## config.mk

```make
export PLATFORM = asap7
export DESIGN_NAME = filt_sample_tx_flat
export DESIGN_NICKNAME = d
export VERILOG_FILES = /design/src/rtl/filt_sample_tx_if.sv /design/src/rtl/filt_sample_tx.sv /design/src/flat_wrapper.sv
export SDC_FILE = /design/constraint.sdc
export NUM_CORES = 1
export LEC_CHECK = 0
export ABC_AREA = 1
export CAP_MARGIN = 30
export CORE_ASPECT_RATIO = 0.9
export CORE_MARGIN = 2
export CORE_UTILIZATION = 40
export CORNER = TC
export DETAILED_ROUTE_END_ITERATION = 10
export DONT_BUFFER_PORTS = 1
export GPL_TIMING_DRIVEN = 0
export PLACE_DENSITY_LB_ADDON = 0.3
export SYNTH_ARGS = -nofsm -noshare
export SYNTH_HDL_FRONTEND = slang
export SYNTH_SLANG_ARGS = --single-unit
```

## constraint.sdc

```tcl
# times in ps, capacitances in fF
create_clock -name clk -period 920 [get_ports clk]
set_input_delay 46 -clock clk [delete_from_list [all_inputs] [get_ports clk]]
set_output_delay 46 -clock clk [all_outputs]
set_load 5 [all_outputs]
```

## src/rtl/filt_sample_tx_if.sv

```systemverilog
// Sample link bus: filter samples in, serial line and FIFO status out.
interface filt_sample_tx_if #(
    parameter int DATA_W = 8
);
    logic [DATA_W-1:0] y_in;
    logic              y_valid;
    logic              tx;
    logic              busy;
    logic              fifo_full;
    logic              fifo_empty;
    logic              overflow;

    modport master (
        output y_in, y_valid,
        input  tx, busy, fifo_full, fifo_empty, overflow
    );

    modport slave (
        input  y_in, y_valid,
        output tx, busy, fifo_full, fifo_empty, overflow
    );
endinterface

```

## src/rtl/filt_sample_tx.sv

```systemverilog
// Filter sample transmitter: buffers samples in a FIFO and sends them
// as 8N1-style frames, LSB first, on a single idle-high line.
//
// state | meaning
// ------+-------------------------------------------------
// IDLE  | line high, waiting for a buffered sample
// START | start bit (low) for one bit time
// DATA  | data bit sh[idx] for one bit time, idx = 0..DATA_W-1
// STOP  | stop bit (high); last cycle may chain straight into START
module filt_sample_tx #(
    parameter int DATA_W       = 8,
    parameter int FIFO_DEPTH   = 16,
    parameter int CLKS_PER_BIT = 16
) (
    input  logic              clk,
    input  logic              reset,
    filt_sample_tx_if.slave   bus
);
    localparam int PTR_W = $clog2(FIFO_DEPTH);
    localparam int CNT_W = PTR_W + 1;
    localparam int TMR_W = $clog2(CLKS_PER_BIT);
    localparam int IDX_W = (DATA_W > 1) ? $clog2(DATA_W) : 1;

    typedef enum logic [1:0] {IDLE, START, DATA, STOP} state_t;

    state_t            state, state_nxt;
    logic [TMR_W-1:0]  tmr, tmr_nxt;
    logic [IDX_W-1:0]  idx, idx_nxt;
    logic [DATA_W-1:0] sh, sh_nxt;
    logic [DATA_W-1:0] mem [FIFO_DEPTH];
    logic [PTR_W-1:0]  wr_ptr, rd_ptr;
    logic [CNT_W-1:0]  count, count_nxt;
    logic              push, pop, tmr_done;
    logic              tx_d, busy_d;
    logic              tx_q, busy_q, full_q, empty_q, ovf_q;

    // A pop in the same cycle never frees a slot for a write to a full FIFO.
    assign push     = bus.y_valid && (count != CNT_W'(FIFO_DEPTH));
    assign tmr_done = (tmr == TMR_W'(CLKS_PER_BIT - 1));

    // FSM state, bit timer, bit index and shift register
    always_ff @(posedge clk or posedge reset) begin
        if (reset) begin
            state <= IDLE;
            tmr   <= '0;
            idx   <= '0;
            sh    <= '0;
        end else begin
            state <= state_nxt;
            tmr   <= tmr_nxt;
            idx   <= idx_nxt;
            sh    <= sh_nxt;
        end
    end

    // Next-state logic; the timer restarts on every state or bit change
    always_comb begin
        state_nxt = state;
        tmr_nxt   = tmr + 1'b1;
        idx_nxt   = idx;
        pop       = 1'b0;
        case (state)
            IDLE: begin
                tmr_nxt = '0;
                if (count != '0) begin
                    pop       = 1'b1;
                    state_nxt = START;
                end
            end
            START: begin
                if (tmr_done) begin
                    tmr_nxt   = '0;
                    idx_nxt   = '0;
                    state_nxt = DATA;
                end
            end
            DATA: begin
                if (tmr_done) begin
                    tmr_nxt = '0;
                    if (idx == IDX_W'(DATA_W - 1)) begin
                        state_nxt = STOP;
                    end else begin
                        idx_nxt = idx + 1'b1;
                    end
                end
            end
            STOP: begin
                if (tmr_done) begin
                    tmr_nxt = '0;
                    if (count != '0) begin
                        pop       = 1'b1;
                        state_nxt = START;
                    end else begin
                        state_nxt = IDLE;
                    end
                end
            end
            default: begin
                tmr_nxt   = '0;
                state_nxt = IDLE;
            end
        endcase
    end

    // Output decode from the upcoming state so tx/busy can be registered
    always_comb begin
        sh_nxt = pop ? mem[rd_ptr] : sh;
        tx_d   = 1'b1;
        busy_d = (state_nxt != IDLE);
        case (state_nxt)
            START:   tx_d = 1'b0;
            DATA:    tx_d = sh_nxt[idx_nxt];
            default: tx_d = 1'b1;
        endcase
    end

    // FIFO occupancy after this edge
    always_comb begin
        count_nxt = count;
        if (push && !pop) begin
            count_nxt = count + 1'b1;
        end else if (!push && pop) begin
            count_nxt = count - 1'b1;
        end
    end

    // Sample storage; contents need no reset since count gates every read
    always_ff @(posedge clk) begin
        if (push) begin
            mem[wr_ptr] <= bus.y_in;
        end
    end

    // FIFO pointers, status flags and registered line outputs
    always_ff @(posedge clk or posedge reset) begin
        if (reset) begin
            wr_ptr  <= '0;
            rd_ptr  <= '0;
            count   <= '0;
            full_q  <= 1'b0;
            empty_q <= 1'b1;
            ovf_q   <= 1'b0;
            tx_q    <= 1'b1;
            busy_q  <= 1'b0;
        end else begin
            if (push) wr_ptr <= wr_ptr + 1'b1;
            if (pop)  rd_ptr <= rd_ptr + 1'b1;
            count   <= count_nxt;
            full_q  <= (count_nxt == CNT_W'(FIFO_DEPTH));
            empty_q <= (count_nxt == '0);
            if (bus.y_valid && !push) ovf_q <= 1'b1;
            tx_q    <= tx_d;
            busy_q  <= busy_d;
        end
    end

    assign bus.tx         = tx_q;
    assign bus.busy       = busy_q;
    assign bus.fifo_full  = full_q;
    assign bus.fifo_empty = empty_q;
    assign bus.overflow   = ovf_q;
endmodule

```

## src/flat_wrapper.sv

```systemverilog
// flat-port wrapper written by rule: the top's interface ports become plain ports
module filt_sample_tx_flat 
#(
    parameter int DATA_W       = 8,
    parameter int FIFO_DEPTH   = 16,
    parameter int CLKS_PER_BIT = 16
)
  (clk, reset, bus_y_in, bus_y_valid, bus_tx, bus_busy, bus_fifo_full, bus_fifo_empty, bus_overflow);
  filt_sample_tx_if #(.DATA_W(DATA_W)) bus_i ();
  input  logic clk;
  input  logic reset;
  input wire logic [$bits(bus_i.y_in)-1:0] bus_y_in;
  input wire logic [$bits(bus_i.y_valid)-1:0] bus_y_valid;
  output wire logic [$bits(bus_i.tx)-1:0] bus_tx;
  output wire logic [$bits(bus_i.busy)-1:0] bus_busy;
  output wire logic [$bits(bus_i.fifo_full)-1:0] bus_fifo_full;
  output wire logic [$bits(bus_i.fifo_empty)-1:0] bus_fifo_empty;
  output wire logic [$bits(bus_i.overflow)-1:0] bus_overflow;
  assign bus_i.y_in = bus_y_in;
  assign bus_i.y_valid = bus_y_valid;
  assign bus_tx = bus_i.tx;
  assign bus_busy = bus_i.busy;
  assign bus_fifo_full = bus_i.fifo_full;
  assign bus_fifo_empty = bus_i.fifo_empty;
  assign bus_overflow = bus_i.overflow;
  filt_sample_tx #(.DATA_W(DATA_W), .FIFO_DEPTH(FIFO_DEPTH), .CLKS_PER_BIT(CLKS_PER_BIT)) u_core (.clk(clk), .reset(reset), .bus(bus_i));
endmodule
```

==> results of run 1 <==
-- cell families (layout without fill, tap and decap cells) --
logic type / Yosys count / in the layout
buffers and inverters: 137 / 206
AND/OR/NAND/NOR: 300 / 300
other: 1 / 35
flip-flops: 163 / 163
AO/OA/AOI/OAI: 303 / 303
XOR/XNOR: 11 / 11
-- worst paths after layout --
path,slack [ps],endpoint,from
max reg2reg,541,u_core.bus.tx$_DFF_PP1_,u_core.rd_ptr[0]$_DFFE_PP0P_
max in group asynchronous,849,u_core.sh[6]$_DFF_PP0_,reset
min in group asynchronous,12,u_core.count[3]$_DFF_PP0_,reset
max,541,u_core.bus.tx$_DFF_PP1_,u_core.rd_ptr[0]$_DFFE_PP0P_
min reg2reg,65,u_core.mem[3][6]$_DFFE_PP_,u_core.mem[3][6]$_DFFE_PP_
min,4,u_core.mem[9][4]$_DFFE_PP_,bus_y_in[4]
-- per-layer routing --
metal | vias up | wire (um) | GRT usage [%]
M1 | 3104 | - | -
M2 | 4629 | 1200 | 18.2
M3 | 390 | 1320 | 14.3
M4 | 39 | 231 | 1.98
M5 | 0 | 41 | 1.22
M6 | 0 | 0 | 0
M7 | - | 0 | 0
-- Yosys cell counts --
cell         instances
OAI22x1              1
OR2x2                1
AOI211x1             6
OR4x1                2
XNOR2x2              1
INVx2                3
AND3x1               5
OA21x2             111
AO32x1               1
INVx1               72
DFFASRHQNx1         35
NAND3x1              1
TIEHIx1              1
NOR2x1              71
BUFx12f              5
BUFx3               10
AND2x2              34
BUFx6f              12
AO21x1              94
DFFHQNx1           128
NOR3x1               3
XOR2x2              10
NOR2x2               5
AO221x1              1
OR3x1               14
AND2x4               2
NAND2x1            159
OAI21x1             36
NAND2x2              3
INVx4                2
BUFx2               32
INVx3                1
AOI21x1             53
-- critical path: stages, from the launching register on --
cell         delay (ps)
DFFASRHQNx1          75
INVx2                28
BUFx2                45
BUFx2                50
NAND2x1              23
AOI21x1              16
AOI21x1              19
OAI21x1              18
NAND2x1              20
AOI21x1              14
OAI21x1              17
AOI21x1              13
AOI21x1              13
-- power by group --
part,internal [mW],switching (mW),leakage [nW]
clock network,0.0919,0.0989,7.49
registers,0.383,0.0659,35.3
logic,0.289,0.342,65.0
total,0.763,0.507,108
-- area by class of cell --
class / count / area share (%)
tap: 120 / 2.59
clock buffer: 18 / 2.64
buffer: 59 / 4.63
tie: 35 / 1.13
inverter: 78 / 2.64
timing repair buffer: 37 / 2.14
multi-input combinational: 614 / 44.6
clock inverter: 14 / 2.26
sequential: 163 / 37.4
-- state kept, by name, summed over array words and instances (netlist names) --
signal,cells
u_core.mem,128
u_core.bus.fifo_full,1
u_core.bus.fifo_empty,1
u_core.count,5
u_core.sh,8
u_core.rd_ptr,4
u_core.bus.overflow,1
u_core.bus.tx,1
u_core.wr_ptr,4
u_core.bus.busy,1
u_core.idx,3
u_core.tmr,4
u_core.state,2
-- stage by stage --
step	power, mW	hold slack [ps]	setup WS (ps)	utilization [%]
CTS	1.27	0.292	546	45.6
floorplan	0.993	53.2	584	-
detailed placement	1.07	54.5	549	42.7
finish	1.27	4.11	541	45.8
global placement	1.07	53.8	550	42.5
global route	1.31	1.26	527	45.8
==> impl_metrics.xml, run 1 <==
<?xml version="1.0" encoding="UTF-8"?>
<metrics>
  <group name="grt">
    <metric name="grt_max_degree" unit="">18</metric>
    <metric name="global_route.usage.total" unit="%">7.37</metric>
    <metric name="global_route.overflow_total" unit="">0</metric>
    <metric name="first_pass_grt_wire_length" unit="mm">4.13</metric>
    <metric name="vias_in_the_first_global_route" unit="">7122</metric>
  </group>
  <group name="layout">
    <metric name="layout.cells.most_common_list" unit="">159 x NAND2x1, 128 x DFFHQNx1, 111 x OA21x2</metric>
    <metric name="syn_to_final_growth" unit="%">12.0</metric>
    <metric name="multi_input_area" unit="um^2">60.3</metric>
    <metric name="post_route_cells_drive_above_1_share" unit="%">29.6</metric>
    <metric name="antenna_cells" unit="">0</metric>
    <metric name="final_common_cell" unit="">NAND2x1</metric>
    <metric name="final_cell_area" unit="um^2">135</metric>
    <metric name="final_nets" unit="">1016</metric>
    <metric name="final_cell_count_no_fill" unit="">1138</metric>
    <metric name="fill_cells" unit="">1465</metric>
    <metric name="regArea" unit="um^2">50.6</metric>
  </group>
  <group name="critical_path">
    <metric name="worst_path_max_fanout" unit="">10</metric>
    <metric name="rr_worst_depth" unit="">12</metric>
    <metric name="critical_path.startpoint_type" unit="">flop</metric>
    <metric name="critPathCaptureType" unit="">flop</metric>
    <metric name="path_class" unit="">flop to flop</metric>
    <metric name="cp.arrival" unit="ps">446</metric>
    <metric name="cp_data_required_time" unit="ps">986</metric>
  </group>
  <group name="synth">
    <metric name="synth-seq-cells" unit="">163</metric>
    <metric name="synth-compound-area-share" unit="%">26.0</metric>
    <metric name="synth_simple_gate_area_share" unit="%">22.5</metric>
    <metric name="synth_top_area_cell" unit="">DFFHQNx1</metric>
    <metric name="yosys.area_share.xor_xnor" unit="%">1.46</metric>
    <metric name="cells_after_synth" unit="">915</metric>
    <metric name="ys.warnings.count" unit="">1</metric>
    <metric name="ys_top_cells_by_area" unit="">DFFHQNx1 31%, NAND2x1 12%, DFFASRHQNx1 11%</metric>
    <metric name="synth_sequential_area_ratio" unit="%">41.9</metric>
    <metric name="syn_area" unit="um^2">121</metric>
    <metric name="yosys.cell_types.count" unit="">33</metric>
    <metric name="synth.avg_cell_area" unit="um^2">0.132</metric>
    <metric name="synth_top_cell_area_share" unit="%">30.9</metric>
    <metric name="synth_comb_area_leader" unit="">compound AO/OA/AOI/OAI gates</metric>
    <metric name="synth-adder-area-share" unit="%">0</metric>
  </group>
  <group name="floorplan">
    <metric name="die_width" unit="um">22.3</metric>
    <metric name="fp.dieH" unit="um">20.5</metric>
    <metric name="core" unit="um^2">296</metric>
    <metric name="initial_utilization" unit="%">40.8</metric>
    <metric name="top_level_port_count" unit="">16</metric>
    <metric name="design.die.area" unit="um^2">457</metric>
    <metric name="rows" unit="">60</metric>
  </group>
  <group name="clock_tree">
    <metric name="cts_tree" unit="">built</metric>
    <metric name="tritoncts.num_buffers" unit="">17</metric>
    <metric name="cts_setup_buffers" unit="">0</metric>
    <metric name="cts_max_level" unit="">4</metric>
    <metric name="clockRootBuffer" unit="">BUFx4</metric>
    <metric name="clk-insertion-delay-late" unit="ps">88</metric>
    <metric name="worst_setup_hold_path_clk_slew" unit="ps">19</metric>
    <metric name="hold_buffers_post_cts" unit="">28</metric>
    <metric name="post_cts.resized_instances" unit="">0</metric>
    <metric name="max-clock-path-buffers" unit="">2</metric>
    <metric name="clock-sinks" unit="">163</metric>
  </group>
  <group name="run_status">
    <metric name="run_status" unit="">complete, no violations</metric>
  </group>
  <group name="power_and_ir_drop">
    <metric name="peakVddDrop" unit="V">0.00283</metric>
    <metric name="cellLeakagePower" unit="nW">108</metric>
    <metric name="power_per_cell_area" unit="nW/um^2">9390</metric>
  </group>
  <group name="hold_path">
    <metric name="worstHoldPathCells" unit="">3</metric>
    <metric name="min-delay-path-class" unit="">input pin to flop</metric>
  </group>
  <group name="timing">
    <metric name="finalCriticalPeriod" unit="ps">379</metric>
    <metric name="fmax" unit="GHz">2.64</metric>
    <metric name="hold_viol" unit="">0</metric>
    <metric name="tns" unit="ps">0</metric>
    <metric name="rsz_0062_raised_after_global_routing" unit="">false</metric>
    <metric name="slew_headroom" unit="%">67.1</metric>
    <metric name="finalMaxSlewViolations" unit="">0</metric>
    <metric name="post-route-period-util" unit="%">41.2</metric>
    <metric name="clock-skew-final" unit="ps">6.75</metric>
    <metric name="finalSetupViolCount" unit="">0</metric>
    <metric name="tightestPinTransition" unit="ps">105</metric>
  </group>
  <group name="route">
    <metric name="wirelength" unit="mm">2.79</metric>
    <metric name="first_pass_iters" unit="">4</metric>
    <metric name="drt_iter0_markers" unit="">179</metric>
    <metric name="post_drt_wl_per_cell" unit="um">2.45</metric>
    <metric name="viasPerCell" unit="">7.17</metric>
    <metric name="antenna_violating_nets_post_route" unit="">0</metric>
    <metric name="vias" unit="">8162</metric>
    <metric name="remaining_drc_errors" unit="">0</metric>
  </group>
  <group name="placed_design">
    <metric name="routabilityCongestion" unit="">0.573</metric>
    <metric name="post_dp_cell_area" unit="um^2">126</metric>
    <metric name="port_buffers" unit="">0</metric>
    <metric name="placedCellCount" unit="">1071</metric>
    <metric name="hpwlAfterDp" unit="mm">1.95</metric>
  </group>
  <group name="job">
    <metric name="max_capacitance_violation_total" unit="">0</metric>
  </group>
</metrics>
(Power assumes the default switching activity.)
==> run 2, diff against run 1 <==
==> constraint.sdc (replaced) <==
# times in ps, capacitances in fF
create_clock -name clk -period 335 [get_ports clk]
set_input_delay 16.75 -clock clk [delete_from_list [all_inputs] [get_ports clk]]
set_output_delay 16.75 -clock clk [all_outputs]
set_load 5 [all_outputs]
==> run 2 against run 1 <==
Net effect:
- the run now ends with negative setup slack unresolved
- setup slack worse by 540 ps
- via count grew 0.81%
- final area up 3.6%
- clock-buffer cell count up 2
- clock skew is 0.38 ps lower
- fmax grew 13%
- core utilization is 1.6 points higher
- sequential power rose to 2.7 times the previous value
- sequential share of layout area decreased by 1.3 points
- non-clock buffer count up 40
- first-iteration DRC count decreased by 27%
- largest cell class unchanged
==> impl_metrics.xml, run 2 (synthesized netlist as in run 1, its figures left out) <==
<?xml version="1.0" encoding="UTF-8"?>
<metrics>
  <group name="run_status">
    <metric name="run_status" unit="">finished, violations left</metric>
    <metric name="violations" unit="">negative setup slack</metric>
  </group>
  <group name="layout">
    <metric name="top_register" unit="">u_core.mem</metric>
    <metric name="largest_register_ffs" unit="">128</metric>
    <metric name="multi_input_area" unit="um^2">60.7</metric>
    <metric name="final_cell_area" unit="um^2">140</metric>
    <metric name="layout_top_registers" unit="">u_core.mem x128, u_core.sh x8, u_core.count x5</metric>
    <metric name="antenna_cells" unit="">0</metric>
    <metric name="fill_cells" unit="">1477</metric>
    <metric name="final_cell_count_no_fill" unit="">1178</metric>
    <metric name="postLayoutCoreUtil" unit="%">47.4</metric>
    <metric name="final_nets" unit="">1056</metric>
    <metric name="layout.cells.most_common_list" unit="">153 x NAND2x1, 128 x DFFHQNx1, 111 x OA21x2</metric>
    <metric name="final_common_cell" unit="">NAND2x1</metric>
    <metric name="post_route_cells_drive_above_1_share" unit="%">33.1</metric>
    <metric name="regArea" unit="um^2">50.6</metric>
    <metric name="syn_to_final_growth" unit="%">16.0</metric>
  </group>
  <group name="critical_path">
    <metric name="rr_worst_depth" unit="">11</metric>
    <metric name="path_class" unit="">flop to flop</metric>
    <metric name="worst_path_max_fanout" unit="">10</metric>
    <metric name="critical_path.startpoint_type" unit="">flop</metric>
    <metric name="worst_r2r_endpoint" unit="">u_core.bus.tx$_DFF_PP1_</metric>
    <metric name="r2r-start" unit="">u_core.rd_ptr[0]$_DFFE_PP0P_</metric>
    <metric name="r2r_setup_slack" unit="ps">-2</metric>
    <metric name="critPathCaptureType" unit="">flop</metric>
    <metric name="cp.arrival" unit="ps">401</metric>
    <metric name="cp_data_required_time" unit="ps">399</metric>
  </group>
  <group name="grt">
    <metric name="global_route.overflow_total" unit="">0</metric>
    <metric name="grt_max_degree" unit="">17</metric>
    <metric name="vias_in_the_first_global_route" unit="">7478</metric>
    <metric name="first_pass_grt_wire_length" unit="mm">4.23</metric>
    <metric name="global_route.usage.total" unit="%">7.47</metric>
  </group>
  <group name="power_and_ir_drop">
    <metric name="power_per_cell_area" unit="nW/um^2">25800</metric>
    <metric name="peakVddDrop" unit="V">0.00814</metric>
    <metric name="cellLeakagePower" unit="nW">116</metric>
    <metric name="report.power.total" unit="mW">3.61</metric>
  </group>
  <group name="hold_path">
    <metric name="worstHoldEndpoint" unit="">u_core.mem[4][2]$_DFFE_PP_</metric>
    <metric name="worstHoldPathCells" unit="">4</metric>
    <metric name="timing.hold.worst.start" unit="">bus_y_in[2]</metric>
    <metric name="min-delay-path-class" unit="">input pin to flop</metric>
  </group>
  <group name="clock_tree">
    <metric name="clock-sinks" unit="">163</metric>
    <metric name="clk-insertion-delay-late" unit="ps">87</metric>
    <metric name="clockRootBuffer" unit="">BUFx4</metric>
    <metric name="max-clock-path-buffers" unit="">2</metric>
    <metric name="cts_max_level" unit="">4</metric>
    <metric name="tritoncts.num_buffers" unit="">17</metric>
    <metric name="cts_tree" unit="">built</metric>
    <metric name="worst_setup_hold_path_clk_slew" unit="ps">19</metric>
  </group>
  <group name="floorplan">
    <metric name="core" unit="um^2">296</metric>
    <metric name="initial_utilization" unit="%">40.8</metric>
    <metric name="rows" unit="">60</metric>
    <metric name="fp.dieH" unit="um">20.5</metric>
    <metric name="design.die.area" unit="um^2">457</metric>
    <metric name="top_level_port_count" unit="">16</metric>
    <metric name="die_width" unit="um">22.3</metric>
  </group>
  <group name="route">
    <metric name="wire_length_on_m2" unit="mm">1.19</metric>
    <metric name="post_drt_wl_per_cell" unit="um">2.36</metric>
    <metric name="wirelength" unit="mm">2.78</metric>
    <metric name="remaining_drc_errors" unit="">0</metric>
    <metric name="m3_wirelength" unit="mm">1.34</metric>
    <metric name="vias" unit="">8228</metric>
    <metric name="drt_iter0_markers" unit="">130</metric>
    <metric name="antenna_violating_nets_post_route" unit="">0</metric>
    <metric name="viasPerCell" unit="">6.98</metric>
    <metric name="first_pass_iters" unit="">4</metric>
    <metric name="m4WireLength" unit="um">222</metric>
  </group>
  <group name="placed_design">
    <metric name="post_dp_cell_area" unit="um^2">126</metric>
    <metric name="hpwlAfterDp" unit="mm">1.91</metric>
    <metric name="placedCellCount" unit="">1071</metric>
    <metric name="routabilityCongestion" unit="">0.580</metric>
    <metric name="dp_worst_setup_slack" unit="ps">-38.4</metric>
    <metric name="port_buffers" unit="">0</metric>
  </group>
  <group name="timing">
    <metric name="postLayoutSetupSlackWorst" unit="ps">-2.01</metric>
    <metric name="tightestPinTransition" unit="ps">113</metric>
    <metric name="finalCriticalPeriod" unit="ps">337</metric>
    <metric name="clock-skew-final" unit="ps">6.38</metric>
    <metric name="finalMaxSlewViolations" unit="">0</metric>
    <metric name="worst_hold_slack" unit="ps">5.02</metric>
    <metric name="post-route-period-util" unit="%">101</metric>
    <metric name="fmax" unit="GHz">2.97</metric>
    <metric name="slew_headroom" unit="%">64.6</metric>
    <metric name="tns" unit="ps">-3.60</metric>
    <metric name="hold_viol" unit="">0</metric>
    <metric name="rsz_0062_raised_after_global_routing" unit="">true</metric>
    <metric name="finalSetupViolCount" unit="">3</metric>
  </group>
  <group name="job">
    <metric name="max_capacitance_violation_total" unit="">0</metric>
  </group>
</metrics>
## run 2: cell types whose count changed in the layout (fill, tap and decap cells not counted), sizes merged
cell     previous run  this run
BUF               114       156
CKINVDC             7         6
INV                85        84
## run 2: report_power, final
part	switching, mW	total [mW]	internal (mW)
Clock	0.258	0.553	0.295
Combinational	0.971	1.83	0.861
Sequential	0.173	1.22	1.05
## run 2: worst max path at each step
stage,start,end,cells past startpoint
CTS,u_core.rd_ptr[0]$_DFFE_PP0P_,u_core.bus.tx$_DFF_PP1_,11
finish,u_core.rd_ptr[0]$_DFFE_PP0P_,u_core.bus.tx$_DFF_PP1_,11
global route,u_core.count[2]$_DFF_PP0_,u_core.mem[5][6]$_DFFE_PP_,9
global placement,u_core.rd_ptr[0]$_DFFE_PP0P_,u_core.bus.tx$_DFF_PP1_,12
floorplan,u_core.count[0]$_DFF_PP0_,u_core.mem[9][7]$_DFFE_PP_,11
detailed placement,u_core.rd_ptr[0]$_DFFE_PP0P_,u_core.bus.tx$_DFF_PP1_,12
## run 2: repair_timing
| item | in CTS | in global routing |
|---|---|---|
| setup buffers | 19 | 15 |
| setup endpoints to repair | 132 | 25 |
| pin swaps | 9 | 15 |
| resized for setup | 26 | 10 |
| hold buffers | 44 | 1 |
| endpoints found under the hold margin | 167 | 1 |
## run 2: worst max-delay path: stages, from the launching register on
cell and delay, ps:
DFFASRHQNx1 76, INVx2 31, BUFx3 41, OA21x2 32, OAI21x1 12, NAND3x1 24, AOI21x1 16, NAND2x1 24
AOI21x1 16, NOR2x1 14, OAI21x1 12, AOI21x1 14
## run 2: per-layer routing
layer  vias to the layer above  GRT usage [%]  part of all wire [%]
M1                        3184              -                     -
M2                        4655           18.3                    43
M3                         363           14.9                    48
M4                          26           1.98                   8.0
M5                           0          0.976                  0.90
M6                           0              0                     0
M7                           -              0                     0
## run 2: final cells by class
cell class / instances / area share, %
Multi-Input combinational cell: 614 / 43.3
Sequential cell: 163 / 36.1
Timing Repair Buffer: 80 / 4.94
Buffer: 56 / 4.56
Clock buffer: 20 / 3.08
Inverter: 78 / 2.61
Tap cell: 120 / 2.50
Clock inverter: 12 / 1.81
Tie cell: 35 / 1.09
